`config.mk`:
```
export PLATFORM = ihp-sg13g2
export DESIGN_NAME = ghist_sram_ctrl
export DESIGN_NICKNAME = d
export VERILOG_FILES = /design/src/rtl/ghist_sram_pkg.sv /design/src/rtl/ghist_wbuf.sv /design/src/rtl/ghist_sram_ctrl.sv
export SDC_FILE = /design/constraint.sdc
export NUM_CORES = 2
export LEC_CHECK = 0
export BUFFER_PORTS_ARGS = -buffer_cell sg13g2_buf_1
export CAP_MARGIN = 10
export CORE_AREA = 18 18 468 471
export CTS_BUF_LIST = sg13g2_buf_16
export CTS_CLUSTER_DIAMETER = 60
export DETAILED_ROUTE_END_ITERATION = 12
export DIE_AREA = 0 0 486 489
export PLACE_DENSITY_LB_ADDON = 0.2
export SLEW_MARGIN = 40
export SYNTH_ARGS = -nofsm -noshare
export SYNTH_HDL_FRONTEND = slang
export SYNTH_SLANG_ARGS = --single-unit
```
`constraint.sdc`:
```
create_clock -name clock -period 6.1 [get_ports clock]
set_input_delay 0.61 -clock clock [delete_from_list [all_inputs] [get_ports clock]]
set_output_delay 0.61 -clock clock [all_outputs]
set_load 0.01 [all_outputs]
```
`src/rtl/ghist_sram_pkg.sv`:
```
// Shared types and helpers for the global-history SRAM front end.
// Holds default widths, the write-buffer entry type and youngest-match select.
package ghist_sram_pkg;

  localparam int DEF_ADDR_W = 6;
  localparam int DEF_DATA_W = 128;
  localparam int WBUF_MAX   = 8;

  typedef struct packed {
    logic [DEF_ADDR_W-1:0] addr;
    logic [DEF_DATA_W-1:0] data;
  } wbuf_entry_t;

  // Returns {hit, idx}. Walks oldest to youngest from head,
  // so the last match found is the youngest one.
  function automatic logic [3:0] youngest_match(
    input logic [WBUF_MAX-1:0] match,
    input logic [2:0]          head,
    input int                  depth
  );
    logic [3:0] res;
    int         idx;
    logic [2:0] i3;
    res = '0;
    for (int k = 0; k < WBUF_MAX; k++) begin
      if (k < depth) begin
        idx = (int'(head) + k) % depth;
        i3  = 3'(idx);
        if (match[i3]) res = {1'b1, i3};
      end
    end
    return res;
  endfunction

endpackage

```
`src/rtl/ghist_wbuf.sv`:
```
// Write buffer FIFO with address CAM and youngest-match data output.
// Ports: push/pop strobes, head entry, full/empty, lookup addr -> hit/hit_data.
module ghist_wbuf
  import ghist_sram_pkg::*;
#(
  parameter int ADDR_W = DEF_ADDR_W,
  parameter int DATA_W = DEF_DATA_W,
  parameter int DEPTH  = 4
) (
  input  logic              clk,
  input  logic              rst,
  input  logic              push_i,
  input  logic [ADDR_W-1:0] push_addr_i,
  input  logic [DATA_W-1:0] push_data_i,
  input  logic              pop_i,
  input  logic [ADDR_W-1:0] lkup_addr_i,
  output logic [ADDR_W-1:0] head_addr_o,
  output logic [DATA_W-1:0] head_data_o,
  output logic              full_o,
  output logic              empty_o,
  output logic              hit_o,
  output logic [DATA_W-1:0] hit_data_o
);

  logic [ADDR_W-1:0]   addr_q [WBUF_MAX];
  logic [DATA_W-1:0]   data_q [WBUF_MAX];
  logic [WBUF_MAX-1:0] vld_q, vld_d;
  logic [2:0]          head_q, head_d;
  logic [2:0]          tail_q, tail_d;
  logic [3:0]          cnt_q, cnt_d;
  logic [WBUF_MAX-1:0] match;
  logic [3:0]          sel;

  function automatic logic [2:0] nxt(input logic [2:0] p);
    return (p == 3'(DEPTH-1)) ? 3'd0 : p + 3'd1;
  endfunction

  always_comb begin
    vld_d  = vld_q;
    head_d = head_q;
    tail_d = tail_q;
    if (pop_i) begin
      vld_d[head_q] = 1'b0;
      head_d        = nxt(head_q);
    end
    if (push_i) begin
      vld_d[tail_q] = 1'b1;
      tail_d        = nxt(tail_q);
    end
    cnt_d = 4'(cnt_q + {3'b0, push_i} - {3'b0, pop_i});
  end

  always_ff @(posedge clk or posedge rst) begin
    if (rst) begin
      vld_q  <= '0;
      head_q <= '0;
      tail_q <= '0;
      cnt_q  <= '0;
    end else begin
      vld_q  <= vld_d;
      head_q <= head_d;
      tail_q <= tail_d;
      cnt_q  <= cnt_d;
    end
  end

  // Payload needs no reset: validity is tracked in vld_q.
  always_ff @(posedge clk) begin
    if (push_i) begin
      addr_q[tail_q] <= push_addr_i;
      data_q[tail_q] <= push_data_i;
    end
  end

  // Compare against registered entries only, so a same-cycle
  // enqueue never forwards to the read accepted alongside it.
  always_comb begin
    match = '0;
    for (int i = 0; i < DEPTH; i++) begin
      match[i] = vld_q[i] && (addr_q[i] == lkup_addr_i);
    end
  end

  assign sel         = youngest_match(match, head_q, DEPTH);
  assign hit_o       = sel[3];
  assign hit_data_o  = data_q[sel[2:0]];
  assign head_addr_o = addr_q[head_q];
  assign head_data_o = data_q[head_q];
  assign full_o      = (cnt_q == 4'(DEPTH));
  assign empty_o     = (cnt_q == 4'd0);

endmodule

```
`src/rtl/ghist_sram_ctrl.sv`:
```
// Single-port global-history SRAM controller: read/write arbitration,
// buffered writes with forwarding, one-cycle read response, sram_* macro pins.
module ghist_sram_ctrl
  import ghist_sram_pkg::*;
#(
  parameter int ADDR_W     = DEF_ADDR_W,
  parameter int DATA_W     = DEF_DATA_W,
  parameter int WBUF_DEPTH = 4
) (
  input  logic              clock,
  input  logic              reset,
  input  logic              rd_req_valid,
  output logic              rd_req_ready,
  input  logic [ADDR_W-1:0] rd_req_addr,
  output logic              rd_rsp_valid,
  output logic [DATA_W-1:0] rd_rsp_data,
  input  logic              wr_req_valid,
  output logic              wr_req_ready,
  input  logic [ADDR_W-1:0] wr_req_addr,
  input  logic [DATA_W-1:0] wr_req_data,
  output logic              idle,
  output logic [ADDR_W-1:0] sram_A,
  output logic              sram_CSB,
  output logic              sram_WEB,
  output logic              sram_OEB,
  output logic [DATA_W-1:0] sram_I,
  input  logic [DATA_W-1:0] sram_O
);

  logic              full, empty, hit;
  logic [ADDR_W-1:0] head_addr;
  logic [DATA_W-1:0] head_data, hit_data;
  logic              rd_acc, wr_acc, drain;

  logic              rsp_q, rsp_d;
  logic              fwd_q, fwd_d;
  logic [DATA_W-1:0] fwd_data_q, fwd_data_d;
  logic [ADDR_W-1:0] a_q, a_d;
  logic [DATA_W-1:0] i_q, i_d;

  assign rd_req_ready = ~full;
  assign wr_req_ready = ~full;
  assign rd_acc       = rd_req_valid & ~full;
  assign wr_acc       = wr_req_valid & ~full;
  assign drain        = ~rd_acc & ~empty;

  ghist_wbuf #(
    .ADDR_W (ADDR_W),
    .DATA_W (DATA_W),
    .DEPTH  (WBUF_DEPTH)
  ) u_wbuf (
    .clk         (clock),
    .rst         (reset),
    .push_i      (wr_acc),
    .push_addr_i (wr_req_addr),
    .push_data_i (wr_req_data),
    .pop_i       (drain),
    .lkup_addr_i (rd_req_addr),
    .head_addr_o (head_addr),
    .head_data_o (head_data),
    .full_o      (full),
    .empty_o     (empty),
    .hit_o       (hit),
    .hit_data_o  (hit_data)
  );

  // Reads win the port; drains take idle slots. A/I hold otherwise.
  always_comb begin
    sram_CSB = ~(rd_acc | drain);
    sram_WEB = ~drain;
    sram_A   = a_q;
    sram_I   = i_q;
    if (rd_acc) begin
      sram_A = rd_req_addr;
    end else if (drain) begin
      sram_A = head_addr;
      sram_I = head_data;
    end
    a_d        = sram_A;
    i_d        = sram_I;
    rsp_d      = rd_acc;
    fwd_d      = rd_acc & hit;
    fwd_data_d = (rd_acc & hit) ? hit_data : fwd_data_q;
  end

  always_ff @(posedge clock or posedge reset) begin
    if (reset) begin
      rsp_q      <= 1'b0;
      fwd_q      <= 1'b0;
      fwd_data_q <= '0;
      a_q        <= '0;
      i_q        <= '0;
    end else begin
      rsp_q      <= rsp_d;
      fwd_q      <= fwd_d;
      fwd_data_q <= fwd_data_d;
      a_q        <= a_d;
      i_q        <= i_d;
    end
  end

  assign sram_OEB     = ~rsp_q;
  assign rd_rsp_valid = rsp_q;
  assign rd_rsp_data  = !rsp_q ? '0 :
                        fwd_q  ? fwd_data_q : sram_O;
  assign idle         = empty & ~rsp_q;

endmodule
```
Word level (Yosys, flattened, before mapping)
Memories as Yosys holds them, arrays and structs flattened. A register that Yosys moved wholly into a read port is not among the register bits.
Cells that the tools add are included.
{"block": "totals", "mem_bits_rw": 1072, "reg_bits": 154, "memories": 2, "elab_cells": 88, "in_bits": 272}
{"block": "classes", "order_cmp": 8, "eq_ne": 7, "mux": 28, "n_reduce_logical": 10, "bitwise_logic": 18, "n_addsub": 7}
{"memory": "u_wbuf.data_q", "words": 8, "width": 128, "rd": 2, "rd_clocked_by_memory_dff": 1, "write_ports": 1, "line": "ghist_wbuf.sv:26", "rtl": "logic [DATA_W-1:0] data_q [WBUF_MAX];"}
{"memory": "u_wbuf.addr_q", "words": 8, "width": 6, "rd": 5, "rd_clocked_by_memory_dff": 0, "write_ports": 1, "line": "ghist_wbuf.sv:25", "rtl": "logic [ADDR_W-1:0] addr_q [WBUF_MAX];"}
{"operator": "2-to-1 mux 128 bit", "count": 4}
{"operator": "equality test 6 bit", "count": 4}
{"operator": "< comparator 3 x 4 -> 1 bit, second input constant", "count": 5}
{"operator": "2-to-1 mux 4 bit", "count": 4}
{"operator": "2-to-1 mux 8 bit", "count": 2}
{"operator": "2-to-1 mux 6 bit", "count": 2}
{"operator": "binary-select mux 1 bit (select 3 bit)", "count": 3}
{"operator": "AND 8 bit", "count": 1}
{"operator": "2-to-1 mux 1 bit", "count": 8}
{"operator": "NOT 8 bit", "count": 1}
{"operator": "bitwise OR 8 bit", "count": 1}
{"operator": "adder 3 x 1 -> 3 bit, second input constant", "count": 2}
{"operator": "demux 1 bit (select 3 bit)", "count": 2}
{"operator": "equality test 3 x 2 -> 1 bit, second input constant", "count": 2}
{"operator": ">= comparator 3 x 1 -> 1 bit, second input constant", "count": 2}
{"operator": "logical AND 1 bit", "count": 6}
{"operator": "2-to-1 mux 3 bit", "count": 2}
{"operator": "NOT 1 bit", "count": 6}
{"operator": "OR reduction 2 bit", "count": 3}
{"operator": "AND 1 bit", "count": 5}
{"operator": "adder 2 bit, second input constant", "count": 2}
{"operator": "adder 4 x 1 -> 4 bit", "count": 1}
{"operator": "equality test 4 x 3 -> 1 bit, second input constant", "count": 1}
{"operator": "logical NOT 4 bit", "count": 1}
{"operator": "other kinds (6)", "count": 8}

Logic depth before layout (Yosys ltp)
An unclocked memory read counts as a cell.
{"block": "logic_depth", "depth_word": 10, "ltp_mapped": 14, "ltp_nobuf": 9}

By module
Synthesis repeated with hierarchy kept, for this count alone.
{"block": "unflattened", "cells_unflattened": 4196, "area_unflattened_um2": 117535.0}
{"module": "ghist_wbuf", "cells_per_inst": 3181, "seq_area_each_um2": 53201.8, "area_per_inst_um2": 95109.0, "instances": 1}
{"module": "ghist_sram_ctrl", "cells_per_inst": 1015, "seq_area_each_um2": 12933.0, "area_per_inst_um2": 22426.0, "instances": 1}

Least setup slack after synthesis
Ideal clock, no wire load.
{"block": "synth_path", "path_type": "input-to-reg", "start": "input port rd_req_addr[5]", "end": "register fwd_data_q[10], read port of u_wbuf.data_q", "stages": 14, "arrival_ns": 1.973, "path_slack_ns": 3.995, "setup_ns": 0.132, "path_buffers": 7, "cell_sequence": "buf_8 > xnor2_1 > and4_2 > buf_8 > and2_2 > buf_8 > mux2_1 > a221oi_1 > buf_8 > and2_2 > buf_16 > buf_16 > buf_16 > a221oi_1"}
{"block": "synth_via", "elab_chain_cells": 9}
{"element": "start: declaration", "line": "ghist_sram_ctrl.sv:14", "rtl": "input logic [ADDR_W-1:0] rd_req_addr,"}
{"element": "equality test 6 bit", "line": "ghist_wbuf.sv:80", "rtl": "match[i] = vld_q[i] && (addr_q[i] == lkup_addr_i);"}
{"element": "logical AND 1 bit", "line": "ghist_wbuf.sv:80"}
{"element": "binary-select mux 1 bit (select 2 bit)", "line": "ghist_sram_pkg.sv:29", "rtl": "if (match[i3]) res = {1'b1, i3};"}
{"element": "2-to-1 mux 1 bit (implied by the code)", "line": "ghist_sram_pkg.sv:29"}
{"element": "2-to-1 mux 4 bit (3 in a row)", "line": "ghist_sram_pkg.sv:29"}
{"element": "2-to-1 mux 4 bit *", "line": "ghist_sram_pkg.sv:29"}
{"element": "AND 1 bit", "line": "ghist_sram_ctrl.sv:83", "rtl": "fwd_data_d = (rd_acc & hit) ? hit_data : fwd_data_q;"}
{"element": "end: declaration", "line": "ghist_sram_ctrl.sv:37", "rtl": "logic [DATA_W-1:0] fwd_data_q, fwd_data_d;"}
Mark *: on every way between the ends. The rest lies on a longest branch, timed or not. The select of a mux whose other input is x is not followed.
A chain may end at the register's enable or synchronous reset.

Final worst setup path
{"block": "layout_path", "start": "register u_wbuf.head_q[0]", "end": "output port sram_I[33]"}
{"block": "layout_via", "elab_chain_cells": 3}
{"element": "start: declaration", "line": "ghist_wbuf.sv:28", "rtl": "logic [2:0] head_q, head_d;"}
{"element": "start signal: assignment", "line": "ghist_wbuf.sv:56", "rtl": "head_q <= '0;"}
{"element": "start signal: assignment", "line": "ghist_wbuf.sv:61", "rtl": "head_q <= head_d;"}
{"element": "memory read (8 x 128 bit)"}
{"element": "2-to-1 mux 128 bit", "line": "ghist_sram_ctrl.sv:75", "rtl": "end else if (drain) begin"}
{"element": "2-to-1 mux 128 bit", "line": "ghist_sram_ctrl.sv:73", "rtl": "if (rd_acc) begin"}
{"element": "end: declaration", "line": "ghist_sram_ctrl.sv:26", "rtl": "output logic [DATA_W-1:0] sram_I,"}
No other way between the ends.

==> summary.md <==
| Metric | Value |
|---|---|
| Status | `complete, but fails checks` |
| Failing checks | `fanout limit` |
| Initial detailed-routing violation count | `roughly 2.4k` |
| Clk root buf | `buf_16` |
| Area contributors post-synth | `dfrbpq_1 55%, mux2_1 16%, mux4_1 8.7%` |
| Worst path required time | `approximately 5.5 ns` |
| CP Class | `register to output port` |
| Crit-path max cell delay | `roughly 0.42 ns` |
| Worst flop-to-flop path startpoint | `u_wbuf.head_q[0]` |
| Hold/Removal Path Class | `register to register` |
| DIE HEIGHT | `slightly below 500 um` |
| Crit path cell chain | `buf_1 > buf_1 > buf_1 > buf_1 > buf_1 > mux4_1 > and2_1 > a21oi_1 > o21ai_1 > buf_1` |
| Maximum vdd ir drop | `roughly 5.0 mV` |
| Num CTS Buffers | `between 200 and 250` |
| First-pass GRT wire length | `364000 um` |
| Startpoint types | `register` |
| Total chip power | `approximately 0.034 W` |
| GRT busiest layer | `Metal2` |
| Ant diodes | `0` |
| Design area | `around 0.14 mm2` |
| Core ar. | `between 0.2 and 0.25 mm2` |
| Worst R2R Path Depth | `9` |
| Slowest cell on crit path | `buf_1` |
| Critical path's top delay family | `buffers and inverters` |
| Register area share after synthesis | `between 50 and 60%` |
| Final period util | `between 60% and 70%` |
| Num ports | `around 540` |
| Post-CTS Setup Repair Bufs | `0` |
| Placed Area | `roughly 0.13 mm2` |
| Worst r2r dst | `i_q[33]` |
| Dpl ws | `around 2.4 ns` |
| Fin. max-slew vios | `0` |
| Slew @ Worst Pin | `0.685 ns` |
| Worst-Skew Late Latency | `around 0.43 ns` |
| Routed WL | `approximately 240000 um` |
| Metal2 usage | `between 30% and 40%` |
| Post-DP HPWL | `approximately 190000 um` |
| Initial antenna violation count | `2` |
| Most frequent CP cell | `buf_1` |
| Leak pwr | `just under 5000 nW` |
| CTS Hold Buffers Added | `0` |
| Post-synth top area share | `a little over half` |
| Die width | `between 400 and 500 um` |
| Syn Std Cell Area | `between 0.1 and 0.15 mm2` |
| Port Buffer Count | `540` |
| # fillers | `8465` |
| Clock buffer depth | `4` |
| GR Metal4 Demand/Resource | `0.562%` |
| Vias in the first global route | `roughly 47k` |
| Initial Util | `between 50% and 60%` |
| GRT overflow | `0` |
| Final setup fails | `0` |
| Die ar. | `0.238 mm2` |
| GP Congestion | `between 0.5 and 0.6` |
| Max-fanout violation count | `1` |
| Synth cell count leaders | `1350 x dfrbpq_1, 1080 x mux2_1, 379 x and2_1` |
| Synth unique cells | `38` |
| Worst R2R Setup Slack | `between 3 and 4 ns` |
| Slew HR | `72.7%` |
| Row cnt | `between 100 and 150` |
| TNS Setup | `0 ns` |
| Post-CTS Resized | `0` |
| Syn_area_per_cell | `roughly 24 um2` |
| Clock sinks | `about 1.4k` |
| Setup ws final | `2.06 ns` |
| Hold Crit Depth | `1` |
| Post-Synthesis Cells | `between 5k and 6k` |
| DRC | `0` |
| Hold Fails Final Rpt | `0` |
| Fmax | `around 250 MHz` |
| Total GRT Usage | `roughly an eighth` |
| Layout area overhead | `16.4%` |
| Routed wire per std cell | `~35 um` |
| CTS tree | `built` |
| DR pass1 iterations | `5` |
| Layout Skew | `between 0.01 and 0.015 ns` |
| #FFs+latches synth | `1350` |
| Share of cells above drive strength 1 | `between 4 and 5%` |
| Worst setup EP type | `output port` |
| Critical Path Fanout Max | `8` |
| WHS Endpoint | `u_wbuf.tail_q[2]` |
| Worst Min Path Start | `u_wbuf.tail_q[2]` |
| Most common cell in the netlist | `dfrbpq_1` |
| Pwr dens | `between 200 and 250 mW/mm2` |
| Metal3 usage | `roughly a fifth` |
| Synth area leader | `dfrbpq_1` |
| H-tree depth | `5` |
| Worst-path clk slew | `0.02 ns` |
| RSZ-0062 raised after global routing | `no` |
| Pin count of the biggest net entering global routing | `17` |
| Synthesis Warnings | `1` |
| Maximum capacitance violations | `0` |
| TAP cells | `0` |
| Worst EP arrival | `roughly 3.4 ns` |
| DR vias | `44.2k` |
| Vias per inst | `~6.3` |
| Bufs and invs on worst path | `6` |
| Layout Nets | `slightly above 7k` |
| Post-route minimum period | `between 4 and 5 ns` |
| Ys flop type | `dfrbpq_1` |
| ANT nets after route | `0` |
-- layout make-up --
| class | count | area (um2) | share of cell area, % |
|---|---|---|---|
| Inverter | 10 | 56.2 | 0.0400 |
| Multi-Input combinational cell | 3120 | 46700 | 33.3 |
| Timing Repair Buffer | 1164 | 8460 | 6.02 |
| Sequential cell | 1350 | 66100 | 47.1 |
| Tie cell | 1072 | 7780 | 5.54 |
| Clock inverter | 45 | 321 | 0.228 |
| Clock buffer | 244 | 11100 | 7.87 |
-- layout by cell type, fill, tap and decap left out, types with 2 or more instances in the layout --
cell type     n
dfrbpq_1   1350
buf_1      1159
mux2_1     1080
tiehi      1072
and2_1      379
nand2_1     285
mux4_1      276
a21oi_1     275
buf_16      244
a22oi_1     241
o21ai_1     138
nand2b_1    129
nor2_1      127
a221oi_1    121
inv_1        34
xor2_1       16
xnor2_1      15
inv_4        11
inv_2        10
nand3_1       6
a21o_1        5
buf_2         5
nor2b_1       4
nor3_2        3
and2_2        2
nand4_1       2
nor4_2        2
nor3_1        2
nand2_2       2
nor4_1        2
and3_1        2
-- worst max-delay path by stage --
stage / start / to / slack, ns / depth (start not counted)
2_1_floorplan: reset / a_q[0] / 0.59 / 1
3_3_place_gp: rd_req_valid / sram_I[74] / 2.54 / 12
3_5_place_dp: rd_req_valid / sram_I[74] / 2.45 / 12
4_1_cts: u_wbuf.head_q[0] / sram_I[37] / 1.97 / 10
5_1_grt: u_wbuf.head_q[0] / sram_I[37] / 1.73 / 10
6_report: u_wbuf.head_q[0] / sram_I[33] / 2.06 / 10
-- through the flow --
stage	util [%]	cells	hold slack [ns]
floorplan	-	6137	0.264
detailed placement	63.8	6716	0.279
finish	69.5	7005	0.283
global route	69.5	7005	0.298
global placement	63.8	6716	0.274
CTS	69.5	7005	0.287
-- worst reg2reg max path, stage by stage, from the launching register on --
cell	delay [ns]
dfrbpq_1	0.33
buf_1	0.34
buf_1	0.39
buf_1	0.42
buf_1	0.39
buf_1	0.41
mux4_1	0.32
and2_1	0.08
a21oi_1	0.13
o21ai_1	0.10
-- cell families (layout without fill, tap and decap cells) --
| kind of cell | Yosys count | count (layout) | synth area share (%) |
|---|---|---|---|
| mux | 1356 | 1356 | 24.9 |
| other cells | 1 | 1072 | 0.00601 |
| flops | 1350 | 1350 | 54.8 |
| compound gates | 781 | 781 | 6.79 |
| buf+inv | 595 | 1463 | 6.50 |
| xor+xnor | 31 | 31 | 0.373 |
| simple gates | 952 | 952 | 6.61 |
-- per-layer routing --
layer,routed length [um],part of all wire (%),vias up
Metal1,-,-,22411
Metal2,125000,51,20709
Metal3,111000,45,1046
Metal4,8110,3.3,18
Metal5,113,0.046,-
-- power breakdown --
| part | internal (W) | switching, W | total [W] |
|---|---|---|---|
| registers | 0.0157 | 0.00134 | 0.0170 |
| clock network | 0.00585 | 0.00283 | 0.00868 |
| logic | 0.00449 | 0.00368 | 0.00818 |
| total | 0.0260 | 0.00785 | 0.0339 |
-- sequential cells by signal (all words and copies together), names as in the netlist --
| register | flops |
|---|---|
| a_q | 6 |
| fwd_data_q | 128 |
| fwd_q | 1 |
| i_q | 128 |
| rd_rsp_valid | 1 |
| u_wbuf.addr_q | 48 |
| u_wbuf.cnt_q | 4 |
| u_wbuf.data_q | 1024 |
| u_wbuf.head_q | 3 |
| u_wbuf.tail_q | 3 |
| u_wbuf.vld_q | 4 |
Note: power is estimated with default switching activity, not from simulation.
